===== src/rtl/dcpu16_tmr.sv =====
// Interval timer on the DCPU16 ab_ data bus: four registers, prescaled down-counter
// with reload, sticky expiry flag and level interrupt.
module dcpu16_tmr #(
    parameter logic [15:0] BASE = 16'h8000
) (
    input  logic        clk,
    input  logic        rst,
    input  logic [15:0] ab_adr,
    input  logic [15:0] ab_dto,
    input  logic        ab_stb,
    input  logic        ab_wre,
    output logic        ab_ack,
    output logic [15:0] ab_dti,
    output logic        irq
);

    localparam logic [1:0] OFS_CTRL   = 2'd0;
    localparam logic [1:0] OFS_RELOAD = 2'd1;
    localparam logic [1:0] OFS_COUNT  = 2'd2;
    localparam logic [1:0] OFS_STATUS = 2'd3;

    logic        en, ie, oneshot, expf;
    logic [3:0]  psc_cfg, psc;
    logic [15:0] reload, count;
    logic [15:0] rdata;
    logic        hit, acc, wr, tick, expire;
    logic        wr_ctrl, wr_reload, wr_count, clr_exp;

    assign hit       = ab_stb & (ab_adr[15:2] == BASE[15:2]);
    // ~ab_ack makes a held strobe complete once, then re-arm after one idle cycle
    assign acc       = hit & ~ab_ack;
    assign wr        = acc & ab_wre;
    assign wr_ctrl   = wr & (ab_adr[1:0] == OFS_CTRL);
    assign wr_reload = wr & (ab_adr[1:0] == OFS_RELOAD);
    assign wr_count  = wr & (ab_adr[1:0] == OFS_COUNT);
    assign clr_exp   = wr & (ab_adr[1:0] == OFS_STATUS) & ab_dto[0];

    assign tick   = en & (psc == psc_cfg);
    assign expire = tick & (count == 16'h0000);
    assign irq    = expf & ie;

    always_comb begin
        rdata = 16'h0000;
        case (ab_adr[1:0])
            OFS_CTRL:   rdata = {4'h0, psc_cfg, 5'h00, oneshot, ie, en};
            OFS_RELOAD: rdata = reload;
            OFS_COUNT:  rdata = count;
            OFS_STATUS: rdata = {15'h0000, expf};
            default:    rdata = 16'h0000;
        endcase
    end

    always_ff @(posedge clk or negedge rst) begin
        if (!rst) begin
            ab_ack  <= 1'b0;
            ab_dti  <= 16'h0000;
            en      <= 1'b0;
            ie      <= 1'b0;
            oneshot <= 1'b0;
            psc_cfg <= 4'h0;
            psc     <= 4'h0;
            reload  <= 16'h0000;
            count   <= 16'h0000;
            expf    <= 1'b0;
        end else begin
            ab_ack <= acc;
            ab_dti <= (acc & ~ab_wre) ? rdata : 16'h0000;

            if (!en || tick) psc <= 4'h0;
            else             psc <= psc + 4'h1;

            // A bus write to CTRL overrides the oneshot auto-disable on the same edge
            if (wr_ctrl) begin
                en      <= ab_dto[0];
                ie      <= ab_dto[1];
                oneshot <= ab_dto[2];
                psc_cfg <= ab_dto[11:8];
            end else if (expire && oneshot) begin
                en <= 1'b0;
            end

            if (wr_reload) reload <= ab_dto;

            if (wr_count)    count <= ab_dto;
            else if (expire) count <= reload;
            else if (tick)   count <= count - 16'h0001;

            // Set beats clear so a coincident expiry is never lost
            expf <= expire | (expf & ~clr_exp);
        end
    end

endmodule


===== config.mk =====
export PLATFORM = asap7
export DESIGN_NAME = dcpu16_tmr
export DESIGN_NICKNAME = d
export VERILOG_FILES = /design/src/rtl/dcpu16_tmr.sv
export SDC_FILE = /design/constraint.sdc
export NUM_CORES = 1
export LEC_CHECK = 0
export ABC_AREA = 1
export BUFFER_PORTS_ARGS = -buffer_cell BUFx2_ASAP7_75t_R
export CAP_MARGIN = 20
export CORE_MARGIN = 3
export CORE_UTILIZATION = 32
export CORNER = BC
export CTS_BUF_LIST = BUFx8_ASAP7_75t_R
export CTS_CLUSTER_DIAMETER = 30
export DETAILED_ROUTE_END_ITERATION = 7
export PLACE_DENSITY = 0.53
export SLEW_MARGIN = 5
export SYNTH_ARGS = -nofsm -noshare
export SYNTH_HDL_FRONTEND = slang
export SYNTH_SLANG_ARGS = --single-unit

===== constraint.sdc =====
# times in ps, capacitances in fF
create_clock -name clk -period 230 [get_ports clk]
set_clock_uncertainty 10 [all_clocks]
set_input_delay 23 -clock clk [delete_from_list [all_inputs] [get_ports clk]]
set_output_delay 23 -clock clk [all_outputs]
set_load 2 [all_outputs]

==> out/qor.csv, run 1 <==
stage;metric;value;unit
setup_path;WP data required;245;ps
layout;area grow syn2layout;22.5;%
logic_synthesis;Adder-Cell Fraction of Synth Area;0;%
cts;Setup Buffers After CTS;0;
cts;H-tree depth reported by CTS;3;
cts;CTS tree;done;
layout;Inserted Diodes;0;
layout;Finished Layout Cells;648;
logic_synthesis;post-synthesis register bit count;61;
route;Via density;5.83;
floorplan;Die Area;375;µm²
route;DRT Pass-1 Iters;3;
logic_synthesis;sequential area share after synthesis;40.5;%
sta;post-route setup TNS;0;ps
setup_path;Worst Setup Path Type;register to register;
run;max-cap viol count;0;
power;maximum vdd drop;3550;µV
logic_synthesis;simple-gate share of the synthesized area;26.5;%
setup_path;Worst Setup SP;count[1]$_DFFE_PN0P_;
logic_synthesis;Main synth FF type;DFFASRHQNx1;
setup_path;Critical Path AT;231;ps
sta;Slew Limit Fails;0;
hold_path;Worst Min Path Start;ab_dto[7];
setup_path;CP startpoint kind;register;
route;# DRC;0;
layout;ratio of cells with drive above 1 in the final layout;27.0;%
sta;Final Critical Period;216;ps
place;hpwl dp;960;µm
global_route;first-pass GRT wire length;1960;µm
cts;Sink Count;61;
cts;Reg clk slew, reported paths;11;ps
cts;Clock Path Buffers;2;
sta;final setup vio count;0;
route;Starting DRT DRC Count;137;
cts;CTS Buf Count;9;
floorplan;io pins;54;
global_route;global route total overflow;0;
global_route;vias in the first global route;3693;
sta;Worst slew margin;77.1;%
floorplan;Core ar.;172;µm²
floorplan;Die W;19.4;µm
logic_synthesis;Synth Warn #;1;
layout;Layout fillers;886;
global_route;GRT Total Usage;4.23;%
logic_synthesis;XOR/XNOR Fraction of Synth Area;5.16;%
power;pwr dens;15900;mW/mm²
logic_synthesis;post-synthesis cell type count;32;
setup_path;Setup crit end kind;register;
floorplan;Initial Util;33.1;%
route;post-route ant nets;0;
floorplan;DIE HEIGHT;19.4;µm
power;Leak;0.0339;µW
logic_synthesis;async set or reset register ratio after synthesis;100;%
global_route;largest net degree at the start of global routing;42;
run_status;status;completed;
cts;root buf cell;BUFx8;
logic_synthesis;complex-gate fraction of the synthesized area;19.2;%
setup_path;CP Max Fanout;4;
logic_synthesis;Post-Syn Area;57.1;µm²
place;GPL Wtd Cong;0.526;
route;Routed WL;1250;µm
floorplan;row cnt;48;
hold_path;Hold Path Class;input port to register;
sta;RSZ-0062 raised after global routing;false;
logic_synthesis;Avg Synthesized Cell Area;0.141;µm²
route;Routed WL per cell;1.93;µm
sta;fmax;4630;MHz
sta;worst slew pin tran;73.4;ps
cts;Clock Latency Late Sink;40;ps
place;Inst Count DP;616;
layout;fin nets;583;
logic_synthesis;Cells after Synth;404;
logic_synthesis;main combinational cell family by area after synthesis;simple AND/OR/NAND/NOR gates;
place;I/O Buffers;53;
setup_path;FF-to-FF Start;count[1]$_DFFE_PN0P_;
sta;Final Hold Fails;0;
sta;period utilization;93.9;%
route;Vias;3781;
## worst max-delay path, cell delays in order (launching register included)
cell and delay [ps]:
DFFASRHQNx1 52, NAND2x2 21, NOR2x1 21, NAND2x1 26, NOR3x1 21, XOR2x2 28
OAI21x1 9, OAI21x1 10
## sequential cells by signal (all words and copies together), names as in the netlist
name     flops
ab_ack       1
ab_dti      16
count       16
en           1
expf         1
ie           1
oneshot      1
psc          4
psc_cfg      4
reload      16
## per-layer routing
layer,routed length [µm],track usage (%)
M2,503,9.18
M3,591,8.06
M4,74,1.11
M5,84,2.29
M6,0,0
M7,0,0
## power breakdown
group          total (µW)  internal, µW  switching [µW]  leakage [µW]
Clock                 363           204             159       0.00172
Sequential            375           334            41.3       0.00673
Combinational         374           165             209        0.0255
Total                1110           702             410        0.0339
## repair_timing
| action | in CTS | in global routing |
|---|---|---|
| hold buffers | 15 | 1 |
| hold endpoints to repair | 27 | 1 |
| resized for setup | 0 | 0 |
| setup endpoints to repair | 0 | 0 |
## logic make-up (layout without fill, tap and decap cells)
group           after synthesis  after routing
simple gates                134            134
compound gates               97             97
flops                        61             61
other cells                   1             61
xor+xnor                     18             18
buf+inv                      93            181
## metrics by stage
stage | hold slack, ps | cell area, µm² | util (%) | power, µW | setup slack (ps)
2_1_floorplan | -3.90 | 59.7 | - | 684 | 20.6
3_3_place_gp | 25.0 | 66.6 | 38.7 | 747 | 18.6
3_5_place_dp | 24.8 | 66.6 | 38.7 | 750 | 16.4
4_1_cts | 0.734 | 69.8 | 40.5 | 1120 | 13.6
5_1_grt | 1.14 | 69.9 | 40.6 | 1150 | 6.17
6_report | 2.47 | 69.9 | 40.6 | 1110 | 14.0
## synth_stat cells (2+ instances only)
| master | count | share of area (%) |
|---|---|---|
| AND2x2 | 4 | 0.61 |
| AND3x1 | 17 | 2.6 |
| AO21x1 | 24 | 3.7 |
| AO221x1 | 5 | 1.3 |
| AO22x1 | 9 | 2.1 |
| AOI21x1 | 18 | 3.7 |
| AOI22x1 | 2 | 0.51 |
| BUFx2 | 5 | 0.64 |
| BUFx3 | 3 | 0.46 |
| BUFx4f | 2 | 0.41 |
| BUFx6f | 3 | 0.77 |
| DFFASRHQNx1 | 61 | 41 |
| INVx1 | 75 | 5.8 |
| INVx2 | 4 | 0.41 |
| NAND2x1 | 21 | 3.2 |
| NAND2x2 | 10 | 2.6 |
| NAND3x2 | 2 | 1.0 |
| NOR2x1 | 48 | 7.4 |
| NOR2x2 | 9 | 2.3 |
| NOR3x1 | 18 | 5.1 |
| NOR3x2 | 2 | 1.0 |
| OA21x2 | 2 | 0.36 |
| OAI21x1 | 36 | 7.4 |
| XNOR2x1 | 4 | 1.2 |
| XNOR2x2 | 2 | 0.56 |
| XOR2x2 | 12 | 3.4 |
## placed cells by master, fill, tap and decap left out
cell	synthesis	final
INVx1	75	76
BUFx2	5	69
DFFASRHQNx1	61	61
TIEHIx1	1	61
NOR2x1	48	48
OAI21x1	36	36
AO21x1	24	24
NAND2x1	21	21
NOR3x1	18	18
AOI21x1	18	18
AND3x1	17	17
BUFx3	3	13
XOR2x2	12	12
NAND2x2	10	10
BUFx8	0	10
NOR2x2	9	9
AO22x1	9	9
INVx2	4	8
AO221x1	5	5
XNOR2x1	4	4
AND2x2	4	4
BUFx6f	3	3
AOI22x1	2	2
OA21x2	2	2
NOR3x2	2	2
XNOR2x2	2	2
INVx3	1	2
NAND3x2	2	2
AND2x4	1	1
OAI22x1	1	1
AND4x1	1	1
NAND3x1	1	1
## worst paths after layout
| check | to | slack (ps) | cells after the start |
|---|---|---|---|
| min in group asynchronous | reload[0]$_DFFE_PN0P_ | 10 | 4 |
| max | count[14]$_DFFE_PN0P_ | 14 | 7 |
| min reg2reg | count[0]$_DFFE_PN0P_ | 41 | 3 |
| min | reload[7]$_DFFE_PN0P_ | 2 | 4 |
| max in group asynchronous | psc[1]$_DFF_PN0_ | 172 | 4 |
| max reg2reg | count[14]$_DFFE_PN0P_ | 14 | 7 |
## cell type report
class                      count  area, µm²  area share, %
sequential                    61       23.1           33.1
timing repair buffer          85       6.60           9.45
clock buffer                  10       1.75           2.50
tap                           96       2.80           4.01
tie                           61       2.67           3.82
clock inverter                 6      0.350          0.501
inverter                      80       3.59           5.13
multi-input combinational    249       29.0           41.5
No activity file was read; power rests on OpenSTA's default activity.
==> run 2, diff against run 1 <==
--- a/config.mk
+++ b/config.mk
@@ -13,6 +13,7 @@
 export CORNER = BC
 export CTS_BUF_LIST = BUFx8_ASAP7_75t_R
 export CTS_CLUSTER_DIAMETER = 30
+export CTS_CLUSTER_SIZE = 25
 export DETAILED_ROUTE_END_ITERATION = 7
 export PLACE_DENSITY = 0.53
 export SLEW_MARGIN = 5
==> constraint.sdc (replaced) <==
# times in ps, capacitances in fF
create_clock -name clk -period 230 [get_ports clk]
set_clock_uncertainty 10 [all_clocks]
set_input_delay 46 -clock clk [delete_from_list [all_inputs] [get_ports clk]]
set_output_delay 46 -clock clk [all_outputs]
set_load 2 [all_outputs]
==> run 2 against run 1 <==
  * Die area is the same
  * Largest power group is now the clock network
  * Cell area is 0.44% lower
  * Final cell count is 1.7% lower
  * Combinational power decreased by 1%
  * Setup slack better by 0.34 ps
  * Sequential power barely moved
  * Non-clock buffer count down 11
  * Via count grew 1.0%
  * Power is 3.4% higher
  * Register-to-register slack about the same
  * Sequential share of layout area rose by 0.15 points
  * Critical path type unchanged
  * Count of clock-buffer cells in the layout grew 3
==> out/qor.csv, run 2 (synthesized netlist as in run 1, its figures left out) <==
stage;metric;value;unit;change
route;M4 wire length;82;µm;+11%
sta;fmax;4640;MHz;+0.16%
sta;post-route setup TNS;0;ps;unchanged
sta;final setup vio count;0;;unchanged
sta;Final Hold Fails;0;;unchanged
cts;root buf cell;BUFx8;;
cts;H-tree depth reported by CTS;3;;unchanged
route;Via density;6.00;;+2.7%
floorplan;Core ar.;172;µm²;unchanged
layout;area grow syn2layout;22.0;%;
hold_path;Hold Path Class;input port to async pin;;
cts;Reg clk slew, reported paths;11;ps;about the same
cts;Clock Latency Late Sink;41;ps;about the same
layout;commonest non-fill, non-tap cell in the layout;INVx1;;
floorplan;Die Area;375;µm²;unchanged
power;pwr dens;16500;mW/mm²;+3.9%
cts;PostCTS Resize Cnt;0;;unchanged
global_route;first-pass GRT wire length;1940;µm;-1.1%
cts;Post-CTS Hold Buffers;0;;-15
sta;period utilization;93.8;%;-0.15 points
floorplan;row cnt;48;;unchanged
route;Starting DRT DRC Count;95;;-31%
run;max-cap viol count;0;;unchanged
setup_path;Critical Path AT;231;ps;about the same
cts;CTS Buf Count;9;;unchanged
setup_path;r2r endpoint;count[4]$_DFFE_PN0P_;;
run_status;status;completed;;
layout;Inserted Diodes;0;;unchanged
route;# DRC;0;;unchanged
setup_path;WP data required;245;ps;about the same
place;Setup Slack @ Placement;11.5;ps;-4.86 ps
setup_path;CP Max Fanout;14;;+10
route;M3 routed WL;579;µm;-2.0%
place;GPL Wtd Cong;0.532;;+1.3%
sta;Slew Limit Fails;0;;unchanged
layout;fin nets;572;;-1.9%
global_route;GRT Total Usage;4.20;%;-0.030 points
place;I/O Buffers;53;;unchanged
cts;CTS tree;done;;
setup_path;CP Cell Sequence;XNOR2x1 > NAND2x1 > NOR3x2 > INVx1 > AOI21x1 > INVx3 > OAI21x1;;
setup_path;CP startpoint kind;register;;
global_route;vias in the first global route;3706;;+0.35%
global_route;largest net degree at the start of global routing;27;;-36%
layout;Layout fillers;907;;+2.4%
power;Total Power;1150;µW;+3.4%
route;post-route ant nets;0;;unchanged
global_route;global route total overflow;0;;unchanged
layout;biggest regs;ab_dti x16, count x16, reload x16;;
floorplan;io pins;54;;unchanged
setup_path;CP max stage cell;DFFASRHQNx1;;
route;Routed WL per cell;1.98;µm;+2.5%
layout;most frequent cells in the layout;INVx1 (78), DFFASRHQNx1 (61), TIEHIx1 (61);;
setup_path;Reg2Reg Depth;7;;unchanged
route;M2 WL;502;µm;-0.20%
cts;Clock Path Buffers;2;;unchanged
sta;Hold WS;5.74;ps;+3.27 ps
sta;Worst slew margin;75.4;%;-1.6 points
sta;worst slew pin tran;78.6;ps;+5.16 ps
setup_path;FF-to-FF Start;psc_cfg[0]$_DFFE_PN0P_;;
place;hpwl dp;985;µm;+2.6%
power;maximum vdd drop;3530;µV;-0.56%
floorplan;Die W;19.4;µm;unchanged
floorplan;Initial Util;33.1;%;unchanged
cts;Sink Count;61;;unchanged
cts;Setup Buffers After CTS;0;;unchanged
setup_path;FF-to-FF setup slack;14;ps;about the same
setup_path;max incr delay on CP;50;ps;-2 ps
route;Routed WL;1260;µm;+0.80%
sta;RSZ-0062 raised after global routing;false;;
sta;final worst slack;14.3;ps;+0.341 ps
setup_path;Worst Setup Path Type;register to register;;
floorplan;DIE HEIGHT;19.4;µm;unchanged
route;DRT Pass-1 Iters;4;;+1
layout;ratio of cells with drive above 1 in the final layout;25.1;%;-1.9 points
sta;Final Critical Period;216;ps;-0.341 ps
power;Leak;0.0343;µW;+1.1%
route;Vias;3819;;+1.0%
setup_path;Setup crit end kind;register;;
run 2: cell types whose count changed in the layout (fill, tap and decap cells not counted), sizes merged:
cell | previous run | this run
BUF | 95 | 87
INV | 86 | 83
run 2: how the worst max path moves through the flow:
| stage | end | slack (ps) | startpoint |
|---|---|---|---|
| final | count[4]$_DFFE_PN0P_ | 14 | psc_cfg[0]$_DFFE_PN0P_ |
| after global routing | count[4]$_DFFE_PN0P_ | 6 | psc[1]$_DFF_PN0_ |
| after CTS | count[9]$_DFFE_PN0P_ | 15 | psc[1]$_DFF_PN0_ |
| after detailed placement | count[9]$_DFFE_PN0P_ | 12 | ab_adr[15] |
| after global placement | count[5]$_DFFE_PN0P_ | 15 | ab_adr[15] |
| after floorplan | count[13]$_DFFE_PN0P_ | 21 | psc[0]$_DFF_PN0_ |
run 2: area by class of cell:
cell class,count,area [µm²],area share [%]
multi-input combinational,249,29.0,41.7
sequential,61,23.1,33.2
timing repair buffer,74,5.99,8.61
inverter,80,3.59,5.16
tap,96,2.80,4.02
tie,61,2.67,3.83
clock buffer,13,2.27,3.27
clock inverter,3,0.131,0.189
run 2: through the flow:
step                      cells  util (%)  cell area (µm²)
final                       637      40.4             69.6
after detailed placement    621      39.0             67.2
after CTS                   637      40.4             69.6
after global routing        637      40.4             69.6
after global placement      621      39.0             67.2
after floorplan             464         -             59.7
run 2: where the power goes:
part | switching [µW] | leakage [µW] | internal, µW
Clock | 149 | 0.00203 | 256
Sequential | 40.9 | 0.00673 | 334
Combinational | 207 | 0.0255 | 163
run 2: metal layers:
metal / GRT usage [%] / part of all wire [%]
M4: 1.37 / 6.5
M5: 2.47 / 7.8
M7: 0 / 0
M3: 7.96 / 46
M2: 8.77 / 40
M6: 0 / 0
run 2: critical path: cells and delay by family, from the launching register on:
family                    cells  cell delay, ps
buffers and inverters         2              36
DFF                           1              50
xor gates and xnor gates      1              21
and+or+nand+nor               2              36
AOI/OAI and AO/OA             2              37
==> run 3, diff against run 2 <==
--- a/config.mk
+++ b/config.mk
@@ -5,9 +5,8 @@
 export SDC_FILE = /design/constraint.sdc
 export NUM_CORES = 1
 export LEC_CHECK = 0
-export ABC_AREA = 1
+export ABC_AREA = 0
 export BUFFER_PORTS_ARGS = -buffer_cell BUFx2_ASAP7_75t_R
-export CAP_MARGIN = 20
 export CORE_MARGIN = 3
 export CORE_UTILIZATION = 32
 export CORNER = BC
==> run 3 against run 2 <==
  * Critical path depth down 1
  * Area after synthesis down 12%
  * Sequential cell count unchanged
  * Via count down 4.0%
  * Maximum frequency down 2.4%
  * Utilization up 1.7 points
  * Global-route usage up 0.34 points
  * Power down 40%
  * Cell area down 8.3%
  * Critical endpoint is now count[13]$_DFFE_PN0P_
  * Largest power group unchanged
  * Highest routed layer unchanged
==> out/qor.csv, run 3 <==
stage;metric;value;unit;change
logic_synthesis;Post-Syn Area;50.4;µm²;-12%
sta;Final Hold Fails;0;;unchanged
power;pwr dens;10800;mW/mm²;-35%
layout;post-route cell area;63.8;µm²;-8.3%
setup_path;Reg2Reg Depth;6;;-1
floorplan;Die W;18.5;µm;-4.2%
route;# DRC;0;;unchanged
power;Sw Pwr;197;µW;-50%
logic_synthesis;Cells after Synth;340;;-16%
floorplan;DIE HEIGHT;18.5;µm;-4.2%
route;M2 WL;504;µm;+0.40%
sta;final setup vio count;0;;unchanged
route;Routed WL;1270;µm;+0.55%
cts;PostCTS Resize Cnt;0;;unchanged
power;clock share of power;53.0;%;+18 points
layout;Reg area;23.1;µm²;unchanged
setup_path;Worst Setup Path Type;register to register;;
power;Logic pwr share;8.4;%;-24 points
power;Sw Ratio;28.7;%;-5.9 points
layout;Inserted Diodes;0;;unchanged
sta;Slew Limit Fails;0;;unchanged
setup_path;CP startpoint kind;register;;
logic_synthesis;Synth Warn #;1;;unchanged
logic_synthesis;post-synthesis cell type count;34;;+6.3%
setup_path;r2r endpoint;count[13]$_DFFE_PN0P_;;
cts;Clock Latency Late Sink;41;ps;about the same
cts;Post-CTS Hold Buffers;0;;unchanged
logic_synthesis;Avg Synthesized Cell Area;0.148;µm²;+4.9%
power;maximum vdd drop;2750;µV;-22%
logic_synthesis;Main synth FF type;DFFASRHQNx1;;
route;M4 wire length;111;µm;+35%
sta;post-route setup TNS;0;ps;unchanged
logic_synthesis;Synth area leaders;DFFASRHQNx1 (46%), NAND2x1 (7.1%), OA21x2 (4.9%);;
power;Total Power;688;µW;-40%
layout;Layout fillers;804;;-11%
sta;worst slew pin tran;78.4;ps;-0.217 ps
power;sequential power share;38.6;%;+6.0 points
setup_path;FF-to-FF setup slack;9;ps;-5 ps
place;DP Area;61.7;µm²;-8.2%
setup_path;WP data required;246;ps;about the same
place;GPL Wtd Cong;0.539;;+1.3%
sta;Hold WS;6.61;ps;+0.874 ps
floorplan;row cnt;45;;-6.3%
place;I/O Buffers;53;;unchanged
route;Vias;3668;;-4.0%
cts;H-tree depth reported by CTS;3;;unchanged
setup_path;Worst Setup SP;psc[2]$_DFF_PN0_;;
route;Via density;6.32;;+5.5%
global_route;first-pass GRT wire length;1930;µm;-0.10%
cts;CTS tree;done;;
setup_path;Critical Path AT;237;ps;+6 ps
logic_synthesis;leading area contributor after synthesis;DFFASRHQNx1;;
setup_path;CP max stage cell;DFFASRHQNx1;;
hold_path;Hold Path Class;input port to async pin;;
place;hpwl dp;990;µm;+0.56%
setup_path;Setup crit end kind;register;;
layout;ratio of cells with drive above 1 in the final layout;39.8;%;+15 points
logic_synthesis;top cells by count, synth;DFFASRHQNx1 (61), INVx1 (41), NAND2x1 (41), OA21x2 (24), NOR2x1 (21);;
global_route;vias in the first global route;3539;;-4.5%
route;post-route ant nets;0;;unchanged
logic_synthesis;post-synthesis register bit count;61;;unchanged
global_route;largest net degree at the start of global routing;29;;+7.4%
cts;Setup Buffers After CTS;0;;unchanged
global_route;gr busiest metal;M2;;
global_route;M3 usage;8.29;%;+0.33 points
run;max-cap viol count;0;;unchanged
floorplan;Initial Util;33.2;%;+0.098 points
global_route;M2 Resource Use GR;9.70;%;+0.94 points
cts;Sink Count;61;;unchanged
global_route;global route total overflow;0;;unchanged
setup_path;CP bufs+invs;1;;-1
setup_path;CP Max Fanout;8;;-6
route;Routed WL per cell;2.19;µm;+10%
route;M3 routed WL;574;µm;-0.86%
logic_synthesis;async set or reset register ratio after synthesis;100;%;unchanged
setup_path;max incr delay on CP;50;ps;about the same
route;Starting DRT DRC Count;100;;+5.3%
cts;CTS Buf Count;9;;unchanged
route;DRT Pass-1 Iters;3;;-1
setup_path;CP Cell Sequence;XNOR2x2 > AND5x2 > OA21x2 > BUFx3 > AND4x1 > AO221x1;;
setup_path;FF-to-FF Start;psc[2]$_DFF_PN0_;;
setup_path;CP Capture Point;count[13]$_DFFE_PN0P_;;
setup_path;WP depth;6;;-1
sta;RSZ-0062 raised after global routing;false;;
sta;Worst slew margin;75.5;%;about the same
sta;fmax;4520;MHz;-2.4%
global_route;M4 Usage GRT;1.96;%;+0.60 points
global_route;GRT Total Usage;4.54;%;+0.34 points
power;Leak;0.0371;µW;+8.2%
floorplan;Core ar.;152;µm²;-12%
logic_synthesis;sequential area share after synthesis;45.9;%;+5.4 points
sta;Final Critical Period;221;ps;+5.39 ps
cts;root buf cell;BUFx8;;
layout;fin util;42.1;%;+1.7 points
layout;fin nets;521;;-8.9%
run_status;status;completed;;
logic_synthesis;top-count cell post-synth;DFFASRHQNx1;;
logic_synthesis;top cell type's share of synthesized area;45.9;%;+5.4 points
floorplan;Die Area;344;µm²;-8.2%
floorplan;io pins;54;;unchanged
setup_path;largest delay contributor family on the critical path;simple AND/OR/NAND/NOR gates;;
sta;period utilization;96.1;%;+2.3 points
layout;biggest regs;ab_dti x16, count x16, reload x16;;
cts;Reg clk slew, reported paths;11;ps;about the same
power;Pint;491;µW;-35%
layout;area grow syn2layout;26.6;%;
layout;area of the multi-input gates;23.9;µm²;-17%
cts;Clock Path Buffers;2;;unchanged
layout;most frequent cells in the layout;DFFASRHQNx1 (61), TIEHIx1 (61), BUFx2 (53);;
## run 3: cell types whose count changed after synthesis, sizes merged, moves of 9 or more
cell   delta
AND2     +11
AND4     +10
AO21     -15
AO22      -9
AOI21    -14
INV      -39
NAND2    +10
NOR2     -35
NOR3     -19
OA21     +22
OA22     +15
OAI21    -35
XNOR2     +9
XOR2     -10
## run 3: final cells by class
cell class,count,share of cell area (%)
Clock buffer,10,2.74
Clock inverter,6,0.549
Inverter,41,2.81
Multi-Input combinational cell,220,37.5
Sequential cell,61,36.3
Tap cell,90,4.11
Tie cell,61,4.18
Timing Repair Buffer,91,11.8
## run 3: worst min-delay path by stage
| stage | endpoint | slack, ps | cells past startpoint |
|---|---|---|---|
| final | count[15]$_DFFE_PN0P_ | 7 | 1 |
| after global routing | count[0]$_DFFE_PN0P_ | 6 | 1 |
| after CTS | reload[15]$_DFFE_PN0P_ | 7 | 1 |
| after detailed placement | reload[15]$_DFFE_PN0P_ | 42 | 2 |
| after global placement | reload[15]$_DFFE_PN0P_ | 41 | 2 |
| after floorplan | ab_ack$_DFF_PN0_ | 19 | 0 |
## run 3: cell families after synthesis
group,synth area share (%)
buf+inv,6.48
xor+xnor,5.41
flops,45.9
compound gates,17.9
simple gates,24.2
other cells,0.0868
## run 3: worst reg2reg max path: stages (launching register included)
cell	delay (ps)
DFFASRHQNx1	50
XNOR2x2	28
AND5x2	32
OA21x2	26
BUFx3	23
AND4x1	22
AO221x1	15
## run 3: layer usage
metal | vias up | share of wire, %
M1 | 1394 | -
M2 | 2064 | 40
M3 | 166 | 45
M4 | 44 | 8.7
M5 | 0 | 6.3
M6 | 0 | 0
M7 | - | 0
## run 3: power groups by stage
stage                     sequential [µW]  combinational [µW]  clock [µW]
after floorplan                       272                26.6           0
after global placement                271                57.8           0
after detailed placement              271                58.0           0
after CTS                             266                58.2         369
after global routing                  265                61.9         383
final                                 265                58.0         365
## run 3: metrics by stage
step,setup slack (ps),std cells
2_1_floorplan,0.343,400
3_3_place_gp,-9.79,564
3_5_place_dp,-11.8,564
4_1_cts,10.5,580
5_1_grt,3.95,580
6_report,8.93,580
